Note: the PDK is modified. The flow below ran on IHP SG13G2 with a modified .lib file, in which the cells' delays, pin capacitances and power were randomly rescaled. The results are therefore not those of the original IHP SG13G2. The other PDK files (.lef, .gds, wire RC) are unchanged.

### config.mk
export PLATFORM = ihp-sg13g2
export DESIGN_NAME = tx_hex_display_scanner_flat
export DESIGN_NICKNAME = d
export VERILOG_FILES = /design/src/rtl/tx_hex_display_scanner_pkg.sv /design/src/rtl/tx_hex_display_scanner_if.sv /design/src/rtl/tx_hex_display_scanner_byte_tracker.sv /design/src/rtl/tx_hex_display_scanner.sv /design/src/flat_wrapper.sv
export SDC_FILE = /design/constraint.sdc
export NUM_CORES = 1
export LEC_CHECK = 0
export BUFFER_PORTS_ARGS = -buffer_cell sg13g2_buf_2
export CAP_MARGIN = 20
export CORE_UTILIZATION = 30
export CTS_CLUSTER_DIAMETER = 40
export DETAILED_ROUTE_END_ITERATION = 10
export LIB_FILES = /design/modified/sg13g2_stdcell_typ_1p20V_25C.lib
export SLEW_MARGIN = 20
export SYNTH_ARGS = -nofsm -noshare
export SYNTH_HDL_FRONTEND = slang
export SYNTH_HIERARCHICAL = 1
export SYNTH_SLANG_ARGS = --single-unit
### constraint.sdc
create_clock -name clk -period 1.4 [get_ports clk]
set_input_delay 0 -clock clk [delete_from_list [all_inputs] [get_ports clk]]
set_output_delay 0 -clock clk [all_outputs]
set_load 0.1 [all_outputs]
### src/rtl/tx_hex_display_scanner_pkg.sv
// Shared types and constants for the TX hex display scanner: scan FSM states,
// digit slot indices and the all-digits-off enable pattern.
package tx_disp_pkg;

  typedef enum logic {
    ST_BLANK = 1'b0,
    ST_SCAN  = 1'b1
  } scan_state_t;

  localparam logic [1:0] DIG_LB_LO  = 2'd0;
  localparam logic [1:0] DIG_LB_HI  = 2'd1;
  localparam logic [1:0] DIG_CNT_LO = 2'd2;
  localparam logic [1:0] DIG_CNT_HI = 2'd3;

  localparam logic [3:0] EN_OFF = 4'b1111;

  // Active-low enable pattern that lights only the digit at idx.
  function automatic logic [3:0] digit_on_n(input logic [1:0] idx);
    logic [3:0] one;
    one = 4'b0001;
    return ~(one << idx);
  endfunction

endpackage

### src/rtl/tx_hex_display_scanner_if.sv
// Byte-capture inputs and display outputs of the scanner, plus scan FSM
// debug visibility (current state and digit index).
interface tx_hex_display_scanner_if;
  import tx_disp_pkg::*;

  // byte_valid is a single-cycle strobe with no back-pressure: the byte on
  // byte_in is taken on every rising edge where byte_valid is high.
  logic        byte_valid;
  logic [7:0]  byte_in;
  logic        cnt_clr;
  logic [3:0]  nibble_out;
  logic [3:0]  digit_en_n;
  logic [7:0]  byte_cnt;
  scan_state_t dbg_state;
  logic [1:0]  dbg_digit_idx;

  modport master (
    output byte_valid, byte_in, cnt_clr,
    input  nibble_out, digit_en_n, byte_cnt, dbg_state, dbg_digit_idx
  );

  modport slave (
    input  byte_valid, byte_in, cnt_clr,
    output nibble_out, digit_en_n, byte_cnt, dbg_state, dbg_digit_idx
  );

endinterface

### src/rtl/tx_hex_display_scanner_byte_tracker.sv
// Holds the last transmitted byte and a wrapping 8-bit count of bytes sent.
// A clear in the same cycle as a strobe zeroes the count but still captures the byte.
module tx_byte_tracker (
  input  logic       clk,
  input  logic       rst,
  input  logic       i_byte_valid,
  input  logic [7:0] i_byte_in,
  input  logic       i_cnt_clr,
  output logic [7:0] o_last_byte,
  output logic [7:0] o_byte_cnt
);

  logic [7:0] r_last_byte;
  logic [7:0] r_byte_cnt;

  always_ff @(posedge clk) begin
    if (rst) begin
      r_last_byte <= 8'h00;
      r_byte_cnt  <= 8'h00;
    end else begin
      if (i_byte_valid) begin
        r_last_byte <= i_byte_in;
      end
      if (i_cnt_clr) begin
        r_byte_cnt <= 8'h00;
      end else if (i_byte_valid) begin
        r_byte_cnt <= r_byte_cnt + 8'h01;
      end
    end
  end

  assign o_last_byte = r_last_byte;
  assign o_byte_cnt  = r_byte_cnt;

endmodule

### src/rtl/tx_hex_display_scanner.sv
// Four-digit hex scanner (last byte, then byte count) with a blanking gap
// between digit slots. Optional macro TX_DISP_LZB_EN blanks a zero count MSD.
module tx_hex_display_scanner
  import tx_disp_pkg::*;
#(
  parameter int REFRESH_DIV  = 50000,
  parameter int BLANK_CYCLES = 16
) (
  input logic                     clk,
  input logic                     rst,
  tx_hex_display_scanner_if.slave bus
);

  localparam int TMAX = (REFRESH_DIV > BLANK_CYCLES) ? REFRESH_DIV : BLANK_CYCLES;
  localparam int TW   = (TMAX > 1) ? $clog2(TMAX) : 1;
  localparam logic [TW-1:0] T_SCAN_END  = TW'(REFRESH_DIV - 1);
  localparam logic [TW-1:0] T_BLANK_END = TW'(BLANK_CYCLES - 1);

  logic [7:0]  w_last_byte;
  logic [7:0]  w_byte_cnt;

  scan_state_t r_state;
  scan_state_t w_state_nxt;
  logic [TW-1:0] r_timer;
  logic [TW-1:0] w_timer_nxt;
  logic [1:0]  r_idx;
  logic [1:0]  w_idx_nxt;
  logic [3:0]  r_nibble;
  logic [3:0]  w_nibble_nxt;
  logic [3:0]  r_en_n;
  logic [3:0]  w_en_n_nxt;
  logic        w_timer_done;
  logic [3:0]  w_sel_nibble;
  logic        w_lz_blank;

  tx_byte_tracker u_tracker (
    .clk          (clk),
    .rst          (rst),
    .i_byte_valid (bus.byte_valid),
    .i_byte_in    (bus.byte_in),
    .i_cnt_clr    (bus.cnt_clr),
    .o_last_byte  (w_last_byte),
    .o_byte_cnt   (w_byte_cnt)
  );

  assign w_timer_done = (r_state == ST_BLANK) ? (r_timer == T_BLANK_END)
                                              : (r_timer == T_SCAN_END);

  always_comb begin
    w_sel_nibble = 4'h0;
    case (r_idx)
      DIG_LB_LO:  w_sel_nibble = w_last_byte[3:0];
      DIG_LB_HI:  w_sel_nibble = w_last_byte[7:4];
      DIG_CNT_LO: w_sel_nibble = w_byte_cnt[3:0];
      DIG_CNT_HI: w_sel_nibble = w_byte_cnt[7:4];
      default:    w_sel_nibble = 4'h0;
    endcase
  end

`ifdef TX_DISP_LZB_EN
  // Decided from the live count at the slot's load edge; the slot still runs full length.
  assign w_lz_blank = (r_idx == DIG_CNT_HI) && (w_byte_cnt[7:4] == 4'h0);
`else
  assign w_lz_blank = 1'b0;
`endif

  // State register: FSM state plus all registered scan outputs.
  always_ff @(posedge clk) begin
    if (rst) begin
      r_state  <= ST_BLANK;
      r_timer  <= '0;
      r_idx    <= DIG_LB_LO;
      r_nibble <= 4'h0;
      r_en_n   <= EN_OFF;
    end else begin
      r_state  <= w_state_nxt;
      r_timer  <= w_timer_nxt;
      r_idx    <= w_idx_nxt;
      r_nibble <= w_nibble_nxt;
      r_en_n   <= w_en_n_nxt;
    end
  end

  // Next-state logic.
  always_comb begin
    w_state_nxt = r_state;
    case (r_state)
      ST_BLANK: if (w_timer_done) w_state_nxt = ST_SCAN;
      ST_SCAN:  if (w_timer_done) w_state_nxt = ST_BLANK;
      default:  w_state_nxt = ST_BLANK;
    endcase
  end

  // Output logic: the nibble is latched only when a slot opens, so
  // mid-slot data changes wait for that digit's next slot.
  always_comb begin
    w_timer_nxt  = w_timer_done ? '0 : r_timer + TW'(1);
    w_idx_nxt    = r_idx;
    w_nibble_nxt = r_nibble;
    w_en_n_nxt   = r_en_n;
    case (r_state)
      ST_BLANK: begin
        if (w_timer_done) begin
          w_nibble_nxt = w_sel_nibble;
          w_en_n_nxt   = w_lz_blank ? EN_OFF : digit_on_n(r_idx);
        end
      end
      ST_SCAN: begin
        if (w_timer_done) begin
          w_en_n_nxt = EN_OFF;
          w_idx_nxt  = r_idx + 2'd1;
        end
      end
      default: begin
        w_en_n_nxt = EN_OFF;
      end
    endcase
  end

  assign bus.nibble_out    = r_nibble;
  assign bus.digit_en_n    = r_en_n;
  assign bus.byte_cnt      = w_byte_cnt;
  assign bus.dbg_state     = r_state;
  assign bus.dbg_digit_idx = r_idx;

endmodule

### src/flat_wrapper.sv
// flat-port wrapper written by rule: the top's interface ports become plain ports
module tx_hex_display_scanner_flat import tx_disp_pkg::*;
#(
  parameter int REFRESH_DIV  = 50000,
  parameter int BLANK_CYCLES = 16
)
  (clk, rst, bus_byte_valid, bus_byte_in, bus_cnt_clr, bus_nibble_out, bus_digit_en_n, bus_byte_cnt, bus_dbg_state, bus_dbg_digit_idx);
  tx_hex_display_scanner_if bus_i ();
  input logic clk;
  input logic rst;
  input wire logic [$bits(bus_i.byte_valid)-1:0] bus_byte_valid;
  input wire logic [$bits(bus_i.byte_in)-1:0] bus_byte_in;
  input wire logic [$bits(bus_i.cnt_clr)-1:0] bus_cnt_clr;
  output wire logic [$bits(bus_i.nibble_out)-1:0] bus_nibble_out;
  output wire logic [$bits(bus_i.digit_en_n)-1:0] bus_digit_en_n;
  output wire logic [$bits(bus_i.byte_cnt)-1:0] bus_byte_cnt;
  output wire logic [$bits(bus_i.dbg_state)-1:0] bus_dbg_state;
  output wire logic [$bits(bus_i.dbg_digit_idx)-1:0] bus_dbg_digit_idx;
  assign bus_i.byte_valid = bus_byte_valid;
  assign bus_i.byte_in = bus_byte_in;
  assign bus_i.cnt_clr = bus_cnt_clr;
  assign bus_nibble_out = bus_i.nibble_out;
  assign bus_digit_en_n = bus_i.digit_en_n;
  assign bus_byte_cnt = bus_i.byte_cnt;
  assign bus_dbg_state = bus_i.dbg_state;
  assign bus_dbg_digit_idx = bus_i.dbg_digit_idx;
  tx_hex_display_scanner #(.REFRESH_DIV(REFRESH_DIV), .BLANK_CYCLES(BLANK_CYCLES)) u_core (.clk(clk), .rst(rst), .bus(bus_i));
endmodule
### ihp-sg13g2_excerpts/config.mk
# Excerpt of ihp-sg13g2/config.mk
# The design's config.mk overrides what is set with ?=.
export DONT_USE_CELLS += \
sg13g2_lgcp_1 \
sg13g2_sighold \
sg13g2_slgcp_1 \
sg13g2_dfrbp_2
export CORE_MARGIN ?= 17.5
export PLACE_DENSITY ?= 0.65
export MIN_ROUTING_LAYER    ?= Metal2
export MAX_ROUTING_LAYER    ?= Metal5
### ihp-sg13g2_excerpts/tech.lef
# Excerpt of ihp-sg13g2/lef/sg13g2_tech.lef
LAYER Metal2
  TYPE ROUTING ;
  DIRECTION VERTICAL ;
  PITCH 0.48 ;
  WIDTH 0.20 ;
END Metal2
LAYER Metal3
  TYPE ROUTING ;
  DIRECTION HORIZONTAL ;
  PITCH 0.42 ;
  WIDTH 0.20 ;
END Metal3
LAYER Metal4
  TYPE ROUTING ;
  DIRECTION VERTICAL ;
  PITCH 0.48 ;
  WIDTH 0.20 ;
END Metal4
LAYER Metal5
  TYPE ROUTING ;
  DIRECTION HORIZONTAL ;
  PITCH 0.42 ;
  WIDTH 0.20 ;
END Metal5
# Excerpt of ihp-sg13g2/lef/sg13g2_stdcell.lef
SITE CoreSite
  CLASS CORE ;
  SIZE 0.48 BY 3.78 ;
END CoreSite
### ihp-sg13g2_excerpts/setRC.tcl
# Excerpt of ihp-sg13g2/setRC.tcl
# kohm/um and pF/um, for estimates until the routed wires are extracted.
set_layer_rc -layer Metal2 -resistance 2.53519E-03 -capacitance 1.69121E-04
set_layer_rc -layer Metal3 -resistance 1.54329E-03 -capacitance 1.82832E-04
set_layer_rc -layer Metal4 -resistance 6.31424E-04 -capacitance 1.66454E-04
set_layer_rc -layer Metal5 -resistance 6.84051E-04 -capacitance 8.57431E-05
set_wire_rc -signal -resistance 2.07259E-03 -capacitance 1.73072E-04
set_wire_rc -clock -resistance 2.48603E-03 -capacitance 1.44812E-04
### ihp-sg13g2_excerpts/modified/cells.lib
/* modified .lib (not the original values) */
/* Excerpt of the modified library that the flow read. It holds, for a selection of cell families,
   the type with the most instances after synthesis of run 1. Some cells of the worst setup path
   after synthesis of run 1 are included. Some of that path's arcs have their delay table, with only
   the index points near the path's slews and loads. The other tables are samples, cut to their
   first index points. Other cells, attributes and tables are omitted. */
/* /design/modified/sg13g2_stdcell_typ_1p20V_25C.lib (modified) */
library (sg13g2_stdcell_typ_1p20V_25C) {
  delay_model : table_lookup;
  capacitive_load_unit (1,pf);
  leakage_power_unit : "1pW";
  time_unit : "1ns";
  voltage_unit : "1V";
  nom_voltage : 1.2;
  power_lut_template (POWER_7x7ds1) {
    variable_1 : input_transition_time;
    variable_2 : total_output_net_capacitance;
  }
  lu_table_template (TIMING_DELAY_7x7ds1) {
    variable_1 : input_net_transition;
    variable_2 : total_output_net_capacitance;
  }
  power_lut_template (passive_POWER_7x1ds1) {
    variable_1 : input_transition_time;
  }
  cell (sg13g2_a21oi_1) {
    area : 9.072;
    cell_leakage_power : 151.11;
    pin (Y) {
      direction : "output";
      function : "!((A1*A2)+B1)";
      timing () {
        related_pin : "A1";
        timing_sense : negative_unate;
        timing_type : combinational;
        cell_fall (TIMING_DELAY_7x7ds1) {
          index_1 ("0.3294, 0.6408");
          index_2 ("0.001, 0.0234");
          values ( \
            "0.0919425, 0.222837", \
            "0.120853, 0.294428" \
          );
        }
      }
    }
    pin (A1) {
      direction : "input";
      capacitance : 0.0029235;
    }
    pin (A2) {
      direction : "input";
      capacitance : 0.00295801;
    }
    pin (B1) {
      direction : "input";
      capacitance : 0.00279194;
    }
  }
  cell (sg13g2_and4_1) {
    area : 14.5152;
    cell_leakage_power : 110.894;
    pin (X) {
      direction : "output";
      function : "(A*B*C*D)";
      timing () {
        related_pin : "A";
        timing_sense : positive_unate;
        timing_type : combinational;
        cell_rise (TIMING_DELAY_7x7ds1) {
          index_1 ("0.0186, 0.0966, 0.174");
          index_2 ("0.001, 0.0234, 0.039");
          values ( \
            "0.106956, 0.184851, 0.227685", \
            "0.135228, 0.213768, 0.256526", \
            "0.158319, 0.237721, 0.280764" \
          );
        }
      }
    }
    pin (A) {
      direction : "input";
      capacitance : 0.00334138;
    }
    pin (B) {
      direction : "input";
      capacitance : 0.00351906;
    }
    pin (C) {
      direction : "input";
      capacitance : 0.00351258;
    }
    pin (D) {
      direction : "input";
      capacitance : 0.0035238;
    }
  }
  cell (sg13g2_buf_2) {
    area : 9.072;
    pin (X) {
      direction : "output";
      function : "A";
      timing () {
        related_pin : "A";
        timing_sense : positive_unate;
        timing_type : combinational;
        cell_fall (TIMING_DELAY_7x7ds1) {
          index_1 ("0.0186, 0.0966");
          index_2 ("0.001, 0.0468");
          values ( \
            "0.040902, 0.0821206", \
            "0.0652102, 0.1073" \
          );
        }
      }
    }
    pin (A) {
      direction : "input";
      capacitance : 0.00285499;
    }
  }
  cell (sg13g2_buf_4) {
    area : 14.5152;
    cell_leakage_power : 475.669;
    pin (X) {
      direction : "output";
      function : "A";
    }
    pin (A) {
      direction : "input";
      capacitance : 0.00403534;
    }
  }
  cell (sg13g2_dfrbpq_1) {
    area : 48.9888;
    cell_leakage_power : 464.57;
    pin (Q) {
      direction : "output";
      function : "IQ";
      timing () {
        related_pin : "CLK";
        timing_sense : non_unate;
        timing_type : rising_edge;
        cell_rise (TIMING_DELAY_7x7ds1) {
          index_1 ("0.0186, 0.0966");
          index_2 ("0.108, 0.18, 0.3");
          values ( \
            "0.374153, 0.537478, 0.809561", \
            "0.405299, 0.568728, 0.841345" \
          );
        }
      }
    }
    pin (CLK) {
      direction : "input";
      capacitance : 0.0025758;
      internal_power () {
        rise_power (passive_POWER_7x1ds1) {
          index_1 ("0.0186, 0.0966");
          values ( \
            "0.00806416, 0.00778216" \
          );
        }
      }
    }
    pin (D) {
      direction : "input";
      capacitance : 0.00132025;
    }
    pin (RESET_B) {
      direction : "input";
      capacitance : 0.00473059;
    }
    ff (IQ,IQN) {
      clear : "RESET_B'";
      clocked_on : "CLK";
      next_state : "D";
    }
  }
  cell (sg13g2_inv_1) {
    area : 5.4432;
    cell_leakage_power : 91.9847;
    pin (Y) {
      direction : "output";
      function : "!(A)";
      timing () {
        related_pin : "A";
        timing_sense : negative_unate;
        timing_type : combinational;
        cell_rise (TIMING_DELAY_7x7ds1) {
          index_1 ("0.0186, 0.0966, 0.174");
          index_2 ("0.001, 0.0234, 0.039");
          values ( \
            "0.0170687, 0.0704644, 0.106354", \
            "0.0330617, 0.105725, 0.143044", \
            "0.0410512, 0.133655, 0.175327" \
          );
        }
      }
    }
    pin (A) {
      direction : "input";
      capacitance : 0.00266673;
    }
  }
  cell (sg13g2_mux4_1) {
    area : 38.1024;
    cell_leakage_power : 399.879;
    pin (X) {
      direction : "output";
      function : "(A0*(!S0*!S1))+(A1*(S0*!S1))+(A2*(!S0*S1))+(A3*(S0*S1))";
      timing () {
        related_pin : "A0";
        timing_sense : positive_unate;
        timing_type : combinational;
        cell_rise (TIMING_DELAY_7x7ds1) {
          index_1 ("0.0186, 0.0966");
          index_2 ("0.001, 0.0234, 0.039");
          values ( \
            "0.10037, 0.158538, 0.191364", \
            "0.124426, 0.182692, 0.21553" \
          );
        }
      }
    }
    pin (A0) {
      direction : "input";
      capacitance : 0.00297717;
    }
    pin (A1) {
      direction : "input";
      capacitance : 0.00295292;
    }
    pin (A2) {
      direction : "input";
      capacitance : 0.00297572;
    }
    pin (A3) {
      direction : "input";
      capacitance : 0.00304181;
    }
    pin (S0) {
      direction : "input";
      capacitance : 0.00882619;
    }
    pin (S1) {
      direction : "input";
      capacitance : 0.00536931;
    }
  }
  cell (sg13g2_nand2_1) {
    area : 7.2576;
    cell_leakage_power : 68.2463;
    pin (Y) {
      direction : "output";
      function : "!(A*B)";
    }
    pin (A) {
      direction : "input";
      capacitance : 0.00308795;
    }
    pin (B) {
      direction : "input";
      capacitance : 0.00318659;
    }
  }
  cell (sg13g2_nand2_2) {
    area : 10.8864;
    pin (Y) {
      direction : "output";
      function : "!(A*B)";
      timing () {
        related_pin : "B";
        timing_sense : negative_unate;
        timing_type : combinational;
        cell_fall (TIMING_DELAY_7x7ds1) {
          index_1 ("0.174, 0.3294, 0.6408");
          index_2 ("0.001, 0.0468");
          values ( \
            "0.0473866, 0.135141", \
            "0.0585833, 0.169846", \
            "0.0731298, 0.224102" \
          );
        }
      }
    }
    pin (A) {
      direction : "input";
      capacitance : 0.00598303;
    }
    pin (B) {
      direction : "input";
      capacitance : 0.00611305;
    }
  }
  cell (sg13g2_nor2_1) {
    area : 7.2576;
    cell_leakage_power : 81.265;
    pin (Y) {
      direction : "output";
      function : "!(A+B)";
      timing () {
        related_pin : "A";
        timing_sense : negative_unate;
        timing_type : combinational;
        cell_rise (TIMING_DELAY_7x7ds1) {
          index_1 ("0.0186, 0.0966, 0.174");
          index_2 ("0.001, 0.0234");
          values ( \
            "0.0335583, 0.138334", \
            "0.0524885, 0.163232", \
            "0.0627744, 0.184957" \
          );
        }
      }
      internal_power () {
        related_pin : "B";
        rise_power (POWER_7x7ds1) {
          index_1 ("0.0186, 0.0966");
          index_2 ("0.001, 0.0234, 0.039");
          values ( \
            "0.00199674, 0.00237021, 0.00237245", \
            "0.00192217, 0.00214379, 0.00217554" \
          );
        }
      }
    }
    pin (A) {
      direction : "input";
      capacitance : 0.00291905;
    }
    pin (B) {
      direction : "input";
      capacitance : 0.0028023;
    }
  }
  cell (sg13g2_o21ai_1) {
    area : 9.072;
    cell_leakage_power : 124.107;
    pin (Y) {
      direction : "output";
      function : "!((A1+A2)*B1)";
      timing () {
        related_pin : "A2";
        timing_sense : negative_unate;
        timing_type : combinational;
        cell_rise (TIMING_DELAY_7x7ds1) {
          index_1 ("0.0966, 0.174");
          index_2 ("0.0234, 0.039");
          values ( \
            "0.274671, 0.39209", \
            "0.312607, 0.430503" \
          );
        }
      }
    }
    pin (A1) {
      direction : "input";
      capacitance : 0.00461902;
    }
    pin (A2) {
      direction : "input";
      capacitance : 0.00457662;
    }
    pin (B1) {
      direction : "input";
      capacitance : 0.00439719;
    }
  }
  cell (sg13g2_or3_1) {
    area : 12.7008;
    cell_leakage_power : 106.073;
    pin (X) {
      direction : "output";
      function : "(A+B+C)";
      timing () {
        related_pin : "A";
        timing_sense : positive_unate;
        timing_type : combinational;
        cell_rise (TIMING_DELAY_7x7ds1) {
          index_1 ("0.0186, 0.0966");
          index_2 ("0.001, 0.0234");
          values ( \
            "0.0555185, 0.113689", \
            "0.0906801, 0.14919" \
          );
        }
      }
    }
    pin (A) {
      direction : "input";
      capacitance : 0.002698;
    }
    pin (B) {
      direction : "input";
      capacitance : 0.00262874;
    }
    pin (C) {
      direction : "input";
      capacitance : 0.0024992;
    }
  }
  cell (sg13g2_tiehi) {
    area : 7.2576;
    cell_leakage_power : 47.6142;
    pin (L_HI) {
      direction : "output";
      function : "1";
    }
  }
  cell (sg13g2_xnor2_1) {
    area : 14.5152;
    cell_leakage_power : 282.412;
    pin (Y) {
      direction : "output";
      function : "!(A^B)";
      timing () {
        related_pin : "A";
        timing_sense : non_unate;
        timing_type : combinational;
        cell_rise (TIMING_DELAY_7x7ds1) {
          index_1 ("0.0186, 0.0966, 0.174");
          index_2 ("0.001, 0.0234, 0.039");
          values ( \
            "0.0320937, 0.109985, 0.163045", \
            "0.0483433, 0.128964, 0.182239", \
            "0.0584378, 0.145357, 0.199091" \
          );
        }
      }
      internal_power () {
        related_pin : "B";
        rise_power (POWER_7x7ds1) {
          index_1 ("0.0186, 0.0966");
          index_2 ("0.001, 0.0234");
          values ( \
            "0.00803421, 0.00800082", \
            "0.00769364, 0.00785287" \
          );
        }
      }
    }
    pin (A) {
      direction : "input";
      capacitance : 0.00539692;
    }
    pin (B) {
      direction : "input";
      capacitance : 0.00488478;
    }
  }
}
Results with the modified .lib:
=== After elaboration in Yosys (flattened, before gate mapping) ===
Cells that the tools add are included.

* Register bits: 43
* Input bits: 12
* Output and inout port bits: 19

* Add/sub/neg operators: 3
* Equality and inequality tests: 7
* Shift operators: 1
* Mux-type cells: 8
* Bitwise operators: 2
* Reductions and logical operators: 6

{| class="wikitable"
|+ Operator list
! kind !! count
|-
| 16-bit by 1-bit adder with 16-bit output, second input constant || 1
|-
| 16-bit equality test, second input constant || 1
|-
| 16-bit by 4-bit equality test with 1-bit output, second input constant || 1
|-
| 4-bit one-hot mux with 4 select lines || 1
|-
| 8-bit by 1-bit adder with 8-bit output, second input constant || 1
|-
| 4-bit 2-to-1 mux || 2
|-
| 4-bit one-hot mux with 2 select lines || 1
|-
| 2-bit AND reduction || 3
|-
| 2-bit equality test, second input constant || 2
|-
| 4-bit NOT || 1
|-
| 2-bit OR reduction || 2
|-
| 1-bit by 2-bit left shift with 4-bit output, first input constant || 1
|-
| 1-bit 2-to-1 mux || 3
|-
| 2-bit by 1-bit adder with 2-bit output, second input constant || 1
|-
| 2-bit by 1-bit equality test with 1-bit output, second input constant || 1
|-
| 2-bit logical NOT || 1
|-
| 2-bit by 1-bit inequality test with 1-bit output, second input constant || 1
|-
| 2-bit inequality test, second input constant || 1
|-
| 1-bit one-hot mux with 2 select lines || 1
|-
| 1-bit NOT || 1
|}

=== Longest topological paths before layout ===
Gate-level depths: netlist of run 1.

* Depth after elaboration: 4
* Depth in mapped cells: 7
* Depth with buffers taken out: 5

=== Modules after synthesis ===
The synthesis of run 1 kept the hierarchy.

{| class="wikitable"
|+ Modules (own cells, without submodules)
! module !! times used !! cells an instance !! area an instance (sq um) !! sequential area each (sq um)
|-
| tx_hex_display_scanner || 1 || 140 || 2591.0 || 1322.7
|-
| tx_byte_tracker || 1 || 73 || 1313.6 || 783.8
|}

=== Worst setup path after synthesis of run 1 ===
OpenSTA, ideal clock, no wires.

* Kind: reg2reg
* Start: register u_core.r_state, in the netlist u_core/bus.dbg_state
* End: register u_core.r_timer[12]
* Library setup time: 0.096 ns
* Data arrival time: 1.106 ns
* Required time: 1.304 ns
* Slack: 0.198 ns
* Stages on the path, launching flop included: 6
* Period minus slack after synthesis: 1.202 ns
* Path through: dfrbpq_1 -> a21oi_1 -> o21ai_1 -> nand2_2 -> buf_2 -> nor2_1

* Word-level cells in the longest chain between the ends: 2

{| class="wikitable"
|+ Ends and longest elaborated chain
! item !! RTL line !! RTL
|-
| from (decl) || tx_hex_display_scanner.sv:22 || <nowiki>scan_state_t r_state;</nowiki>
|-
| from (signal assigned) || tx_hex_display_scanner.sv:76 || <nowiki>r_state <= w_state_nxt;</nowiki>
|-
| 1-bit 2-to-1 mux || tx_hex_display_scanner.sv:46 || <nowiki>assign w_timer_done = (r_state == ST_BLANK) ? (r_timer == T_BLANK_END)</nowiki>
|-
| 2-bit OR reduction (no source line) || -- ||
|-
| to (signal assigned) || tx_hex_display_scanner.sv:77 || <nowiki>r_timer <= w_timer_nxt;</nowiki>
|-
| to (decl) || tx_hex_display_scanner.sv:24 || <nowiki>logic [TW-1:0] r_timer;</nowiki>
|}

No other way between the ends.
A chain may end at the register's enable or synchronous reset.

=== Final worst setup path of run 1 ===
* Start: register u_core.r_timer[4]
* End: register u_core.r_timer[4]

* Word-level cells in the longest chain between the ends: 3
* Elaborated cells between the ends (all ways): 5

{| class="wikitable"
|+ Ends and longest elaborated chain
! item
|-
| parallel branches: the longest is 3 deep, another holds 16-bit by 1-bit adder with 16-bit output
|}

Several ways; the timed one is not identified.

=== Use of the excerpt's cells after synthesis of run 1 ===
{| class="wikitable"
|+ Cells by type
! cell type !! count !! total area (sq um)
|-
| dfrbpq_1 || 43 || 2106.5
|-
| nor2_1 || 28 || 203.2
|-
| a21oi_1 || 18 || 163.3
|-
| nand2_1 || 18 || 130.6
|-
| o21ai_1 || 14 || 127.0
|-
| xnor2_1 || 12 || 174.2
|-
| inv_1 || 7 || 38.1
|-
| mux4_1 || 4 || 152.4
|-
| or3_1 || 4 || 50.8
|-
| buf_4 || 3 || 43.5
|-
| buf_2 || 3 || 27.2
|-
| tiehi || 2 || 14.5
|-
| and4_1 || 1 || 14.5
|-
| nand2_2 || 1 || 10.9
|-
| types not in the excerpt (17) || 55 || 647.7
|-
| total || 213 || 3904.6
|}

=== Slew, load and delay along the worst setup path after synthesis of run 1 ===
OpenSTA, ideal clock, no wires.

* Kind: reg2reg
* Clock arrival at the launching flip-flop: 0.0000 ns

{| class="wikitable"
|+ Arcs
! cell type !! pins !! edges !! slew at the input (ns) !! fanout !! load (pF) !! arc delay (ns)
|-
| dfrbpq_1 || CLK to Q || rise to rise || 0.0000 || 8 || 0.1261 || 0.4078
|-
| a21oi_1 || A1 to Y || rise to fall || 0.4223 || 3 || 0.0106 || 0.1619
|-
| o21ai_1 || A2 to Y || fall to rise || 0.1205 || 7 || 0.0273 || 0.3160
|-
| nand2_2 || B to Y || rise to fall || 0.3289 || 6 || 0.0175 || 0.0987
|-
| buf_2 || A to X || fall to fall || 0.0669 || 10 || 0.0292 || 0.0817
|-
| nor2_1 || A to Y || fall to rise || 0.0385 || 1 || 0.0013 || 0.0399
|}

* Data arrival time: 1.1060 ns
* Required time: 1.3035 ns
* Slack: 0.1975 ns

Results with the modified .lib:
==> metrics.md, run 1 <==
| Metric | Value |
|---|---|
| Fillers | `808` |
| Setup crit start kind | `flip-flop` |
| WL Metal3 | `2.89 mm` |
| DR iter-0 viols | `79` |
| Main combinational cell family by area after synthesis | `simple AND/OR/NAND/NOR gates` |
| Remaining DRCs | `0` |
| Clock Path Buffers | `2` |
| Final Hold Viols | `0` |
| Final setup viols | `0` |
| Worst VDD drop | `10.8 mV` |
| Mapped Cells | `213` |
| Die Ht | `149 um` |
| Row count | `29` |
| Global route total overflow | `0` |
| Power density cells | `395 mW/mm^2` |
| Max-fanout violation count | `0` |
| Worst Path Required | `1450 ps` |
| Sink Count | `43` |
| Clock transition at path regs | `30 ps` |
| Post-route Metal2 wirelength | `3.30 mm` |
| N_taps | `0` |
| Synth cell types | `31` |
| Maximum clock frequency | `887 MHz` |
| Setup bufs post-CTS | `0` |
| Port Buffers | `30` |
| Chip width | `149 um` |
| Post-detail-place hpwl | `4.79 mm` |
| Via count | `1,646` |
| Syn avg cell area | `18.3 um^2` |
| TritonCTS clock tree | `done` |
| Share of layout cells above drive strength 1 | `14.6%` |
| R2R setup slack | `270 ps` |
| Max-cap violation count | `0` |
| First-pass GRT wire length | `10.1 mm` |
| Clk_skew | `2.58 ps` |
| Period Utilization, post-route | `80.6%` |
| Vias in the first global route | `1,744` |
| Metal4 WL post-DR | `15 um` |
| Tot GR Track Use | `4.05%` |
| Setup TNS | `0 ps` |
| Most frequent cells in the layout | `43 x dfrbpq_1, 43 x tiehi, 30 x buf_2` |
| Core area | `0.0125 mm^2` |
| Total Power | `1.87 mW` |
| Layout Nets | `317` |
| WP data arrival | `1180 ps` |
| Worst slew pin tran | `413 ps` |
| Post-route ant nets | `0` |
| # H-tree levels | `3` |
| Leakage power | `423 nW` |
| Worst skew pair latency | `150 ps` |
| Initial Utilization | `31.3%` |
| WL/cell | `20.1 um` |
| P&R area growth vs syn | `21.1%` |
| Slew headroom | `83.5%` |
| Sequential area share after synthesis | `53.9%` |
| First-pass DRT Iterations | `4` |
| Ys Warns | `5` |
| Root buffer cell | `buf_4` |
| Die Footprint | `0.0222 mm^2` |
| Worst setup path class | `flip-flop to flip-flop` |
| Initial antenna violation count | `0` |
| RSZ-0062 raised after global routing | `false` |
| RD Place Congestion | `0.478` |
| Post_cts resized | `0` |
| WL final | `6.20 mm` |
| Critical Path Fanout Max | `8` |
| CP Capture Type | `flip-flop` |
| Ports | `31` |
| Post-synthesis compound-gate area fraction | `8.46%` |
| Cell area after synthesis | `0.00390 mm^2` |
| Mux cell area share after synthesis | `3.90%` |
| Pin count of the biggest net entering global routing | `9` |
| Status | `finished, final reports clean` |
| Post-route minimum period | `1130 ps` |
| Simple-gate share of the synthesized area | `21.1%` |
| Synthesized flop and latch total | `43` |
| Hold Buf Count CTS | `8` |
| Cts bufs inserted | `9` |
| Detailed-route vias per instance | `5.34` |
| HP Class | `input pin to flip-flop` |
| ANT cells | `0` |
| Post-synthesis xor/xnor area fraction | `7.81%` |
| Slew Viols, Final | `0` |
==> sequential cells by signal, summed over array words and instances, names as in the netlist <==
register                      count
u_core/bus.dbg_digit_idx          2
u_core/bus.dbg_state              1
u_core/bus.digit_en_n             4
u_core/bus.nibble_out             4
u_core/r_timer                   16
u_core/u_tracker/o_byte_cnt       8
u_core/u_tracker/o_last_byte      8
==> per-layer routing <==
layer	vias up	part of all wire, %	GRT usage [%]
Metal3	6	47	6.64
Metal5	-	0	0
Metal2	721	53	9.89
Metal1	919	-	-
Metal4	0	0.24	0
==> cells by family after synthesis <==
family          after synthesis
buf+inv                      17
xor+xnor                     21
flops                        43
other cells                   2
simple gates                 91
compound gates               35
mux                           4
==> layout make-up <==
cell class | instances | area [um^2] | share of cell area (%)
Clock buffer | 9 | 131 | 2.76
Clock inverter | 5 | 27.2 | 0.576
Inverter | 8 | 45.4 | 0.960
Multi-Input combinational cell | 151 | 1610 | 34.1
Sequential cell | 43 | 2110 | 44.6
Tie cell | 43 | 312 | 6.60
Timing Repair Buffer | 49 | 492 | 10.4
==> critical path, cell delays in order (launching register included) <==
cell,delay [ps]
dfrbpq_1,160
or4_1,200
nor4_2,160
o21ai_1,250
nand2_2,100
buf_1,120
nor2_1,50
==> worst paths after layout <==
kind	from	to	cells after the start
max	u_core/r_timer[4]$_SDFF_PP0_	u_core/r_timer[4]$_SDFF_PP0_	6
min reg2reg	u_core/u_tracker/o_last_byte[4]$_SDFFE_PP0P_	u_core/u_tracker/o_last_byte[4]$_SDFFE_PP0P_	2
min	rst	u_core/bus.digit_en_n[1]$_SDFFE_PP1P_	3
max reg2reg	u_core/r_timer[4]$_SDFF_PP0_	u_core/r_timer[4]$_SDFF_PP0_	6
==> power breakdown <==
part	internal (mW)	switching [mW]	total [mW]
Clock	0.278	0.265	0.543
Combinational	0.0442	0.0487	0.0929
Sequential	1.22	0.0115	1.23
Total	1.54	0.325	1.87
==> cells in the mapped netlist (all sizes together) <==
| cell type | n | area (um^2) |
|---|---|---|
| nand3 | 8 | 72.6 |
| o21ai | 14 | 127 |
| a21o | 2 | 25.4 |
| xor2 | 9 | 131 |
| buf | 9 | 125 |
| nor2b | 1 | 9.07 |
| tiehi | 2 | 14.5 |
| or4 | 3 | 45.4 |
| nand2b | 8 | 72.6 |
| nand4 | 7 | 76.2 |
| a21oi | 19 | 178 |
| nand2 | 19 | 142 |
| nor2 | 28 | 203 |
| or3 | 5 | 65.3 |
| dfrbpq | 43 | 2110 |
| and4 | 1 | 14.5 |
| xnor2 | 12 | 174 |
| mux4 | 4 | 152 |
| nor3 | 1 | 9.07 |
| nor4 | 8 | 98.0 |
| inv | 8 | 45.4 |
| or2 | 2 | 18.1 |
==> stage by stage <==
stage | util, % | instances | area [um^2] | hold WS [ps] | setup WS (ps)
global placement | 35.5 | 285 | 4420 | 128 | 298
floorplan | - | 254 | 4200 | 42.6 | 198
global route | 37.9 | 308 | 4730 | 64.8 | 152
detailed placement | 35.5 | 285 | 4420 | 129 | 263
CTS | 37.8 | 307 | 4710 | 0.127 | 255
finish | 37.9 | 308 | 4730 | 58.1 | 272
No activity file was read; power rests on OpenSTA's default activity.
==> run 2: changes to the inputs <==
- clock period: 1.4 -> 1.1 ns (I/O delays scaled with it)
Results with the modified .lib:
==> metrics.md, run 2 (synthesis gave the netlist of run 1 again) <==
| Metric | Value |
|---|---|
| Status | `finished, final reports clean` |
| Final Hold Slack | `37.0 ps (-21.1 ps)` |
| Core area | `0.0125 mm^2 (unchanged)` |
| FF-to-FF Start | `u_core/r_timer[4]$_SDFF_PP0_` |
| Fillers | `793 (-1.9%)` |
| Register area | `0.00211 mm^2 (about the same)` |
| CP max stage delay | `230 ps (-20 ps)` |
| Comb power frac | `5.4% (+0.4 points)` |
| Slew Viols, Final | `0 (unchanged)` |
| R2R setup slack | `90 ps (-180 ps)` |
| Reg power frac | `65.4% (-0.5 points)` |
| Fin util | `38.6% (+0.73 points)` |
| Slew headroom | `91.7% (+8.2 points)` |
| ANT cells | `0 (unchanged)` |
| Row count | `29 (unchanged)` |
| Hold path endpoint | `u_core/u_tracker/o_byte_cnt[1]$_SDFFE_PP0P_` |
| Global route total overflow | `0 (unchanged)` |
| Ports | `31 (unchanged)` |
| Setup crit start kind | `flip-flop` |
| WP data arrival | `1050 ps (-130 ps)` |
| First-pass DRT Iterations | `4 (unchanged)` |
| # H-tree levels | `3 (unchanged)` |
| WL/cell | `20.4 um (+1.4%)` |
| Most common cell after layout, fill and taps aside | `tiehi` |
| Initial antenna violation count | `0 (unchanged)` |
| WL final | `6.43 mm (+3.7%)` |
| Worst skew pair latency | `150 ps (about the same)` |
| Final Hold Viols | `0 (unchanged)` |
| P&R area growth vs syn | `23.4%` |
| Placed Cells incl. Taps | `287 (+0.70%)` |
| Detailed-route vias per instance | `5.24 (-1.9%)` |
| Maximum clock frequency | `995 MHz (+12%)` |
| HP Class | `input pin to flip-flop` |
| RD Place Congestion | `0.488 (+2.1%)` |
| Cts bufs inserted | `9 (unchanged)` |
| Multi-input gate area | `0.00161 mm^2 (unchanged)` |
| Via count | `1,651 (+0.30%)` |
| Remaining DRCs | `0 (unchanged)` |
| Max-cap violation count | `0 (unchanged)` |
| Worst setup path class | `flip-flop to flip-flop` |
| RSZ-0062 raised after global routing | `false` |
| N_taps | `0 (unchanged)` |
| Post-detail-place hpwl | `4.83 mm (+0.89%)` |
| Clock transition at path regs | `30 ps (about the same)` |
| Power density cells | `498 mW/mm^2 (+26%)` |
| Critical path, cell by cell | `or4_1, or4_2, a21o_1, o21ai_1, a21oi_1` |
| Port Buffers | `30 (unchanged)` |
| Largest register FFs | `16 (unchanged)` |
| Tot GR Track Use | `4.39% (+0.34 points)` |
| Net Sw Frac | `17.7% (+0.34 points)` |
| First-pass GRT wire length | `10.9 mm (+7.0%)` |
| Dpl ws | `97.3 ps (-165 ps)` |
| Worst slew pin tran | `208 ps (-205 ps)` |
| Internal Power | `1.97 mW (+28%)` |
| Post_cts resized | `0 (unchanged)` |
| Die Footprint | `0.0222 mm^2 (unchanged)` |
| Setup TNS | `0 ps (unchanged)` |
| Layout Cells excl Fill | `315 (+2.3%)` |
| TritonCTS clock tree | `done` |
| Root buffer cell | `buf_4` |
| Max-fanout violation count | `0 (unchanged)` |
| Critical Path Fanout Max | `4 (-4)` |
| Clock Path Buffers | `2 (unchanged)` |
| Die Ht | `149 um (unchanged)` |
| Slowest CP cell | `or4_2` |
| Biggest register | `u_core/r_timer` |
| Setup ws final | `94.6 ps (-177 ps)` |
| Pin count of the biggest net entering global routing | `9 (unchanged)` |
| Clock power share | `29.3% (+0.2 points)` |
| Most frequent cells in the layout | `43 x tiehi, 42 x dfrbpq_1, 31 x buf_2` |
| Chip width | `149 um (unchanged)` |
| Worst reg2reg path endpoint | `u_core/bus.nibble_out[1]$_SDFFE_PP0P_` |
| Worst hold start | `bus_byte_valid` |
| Clk_skew | `2.65 ps (+0.0687 ps)` |
| Leakage power | `423 nW (unchanged)` |
| Initial Utilization | `31.3% (unchanged)` |
| Post-route minimum period | `1010 ps (-123 ps)` |
| Sink Count | `43 (unchanged)` |
| Vias in the first global route | `1,845 (+5.8%)` |
| Cells on Worst Hold Path | `4 (+1)` |
| Share of layout cells above drive strength 1 | `14.9% (+0.31 points)` |
| DR iter-0 viols | `74 (-6.3%)` |
| Final setup viols | `0 (unchanged)` |
| Worst VDD drop | `6.05 mV (-44%)` |
| Period Utilization, post-route | `91.4% (+11 points)` |
| Layout Nets | `324 (+2.2%)` |
| Post-route ant nets | `0 (unchanged)` |
| CP Capture Type | `flip-flop` |
| Switching Power | `425 uW (+31%)` |
| Worst Path Required | `1150 ps (-300 ps)` |
| Reg2reg path depth | `5 (-1)` |
run 2: changes by cell type in the layout (fill, tap and decap cells not counted):
cell           before  now
dfrbpq_2            0    1
buf_1              10   12
buf_2              30   31
dlygate4sd3_1       9   13
dfrbpq_1           43   42
run 2: layer usage:
| layer | wire length, um | track usage, % | vias to the layer above | share of wire, % |
|---|---|---|---|---|
| Metal5 | 0 | 0 | - | 0 |
| Metal4 | 21 | 0 | 0 | 0.33 |
| Metal3 | 2920 | 6.97 | 6 | 45 |
| Metal2 | 3490 | 11.0 | 714 | 54 |
| Metal1 | - | - | 931 | - |
run 2: what timing repair did:
item,CTS,global route
endpoints found under the setup margin,0,1
hold endpoints to repair,8,0
setup buffers,0,1
hold buffers,13,0
run 2: worst max-delay path by stage:
stage / from / to / cells past startpoint / slack, ps
detailed placement: u_core/r_timer[4]$_SDFF_PP0_ / u_core/bus.digit_en_n[3]$_SDFFE_PP1P_ / 6 / 100
CTS: u_core/r_timer[4]$_SDFF_PP0_ / u_core/bus.nibble_out[1]$_SDFFE_PP0P_ / 5 / 90
floorplan: u_core/bus.dbg_state$_SDFF_PP0_ / u_core/r_timer[12]$_SDFF_PP0_ / 5 / 80
global placement: u_core/r_timer[4]$_SDFF_PP0_ / u_core/bus.nibble_out[3]$_SDFFE_PP0P_ / 5 / 130
finish: u_core/r_timer[4]$_SDFF_PP0_ / u_core/bus.nibble_out[1]$_SDFFE_PP0P_ / 5 / 90
global route: u_core/r_timer[4]$_SDFF_PP0_ / u_core/bus.digit_en_n[3]$_SDFFE_PP1P_ / 6 / 20
run 2: layout make-up:
cell class / instances / area share (%)
clock inverter: 5 / 0.565
multi-input combinational: 151 / 33.5
sequential: 43 / 43.8
clock buffer: 9 / 2.71
timing repair buffer: 56 / 12.1
tie: 43 / 6.48
inverter: 8 / 0.942
run 2: metrics by stage:
stage	area, um^2	total power [mW]
after floorplan	4200	1.64
after global placement	4440	1.68
after detailed placement	4440	1.68
after CTS	4810	2.42
after global routing	4820	2.52
final	4820	2.40
run 2: power by group through the flow:
stage | Combinational, mW | Clock, mW | Sequential, mW
finish | 0.129 | 0.702 | 1.57
detailed placement | 0.0955 | 0 | 1.58
floorplan | 0.0562 | 0 | 1.58
CTS | 0.126 | 0.727 | 1.57
global placement | 0.0952 | 0 | 1.58
global route | 0.143 | 0.804 | 1.57
run 2: worst max-delay path: cells and delay by family (launching register included):
kind	cells	cell delay [ps]
AOI/OAI and AO/OA	3	310
DFF	1	170
and+or+nand+nor	2	430
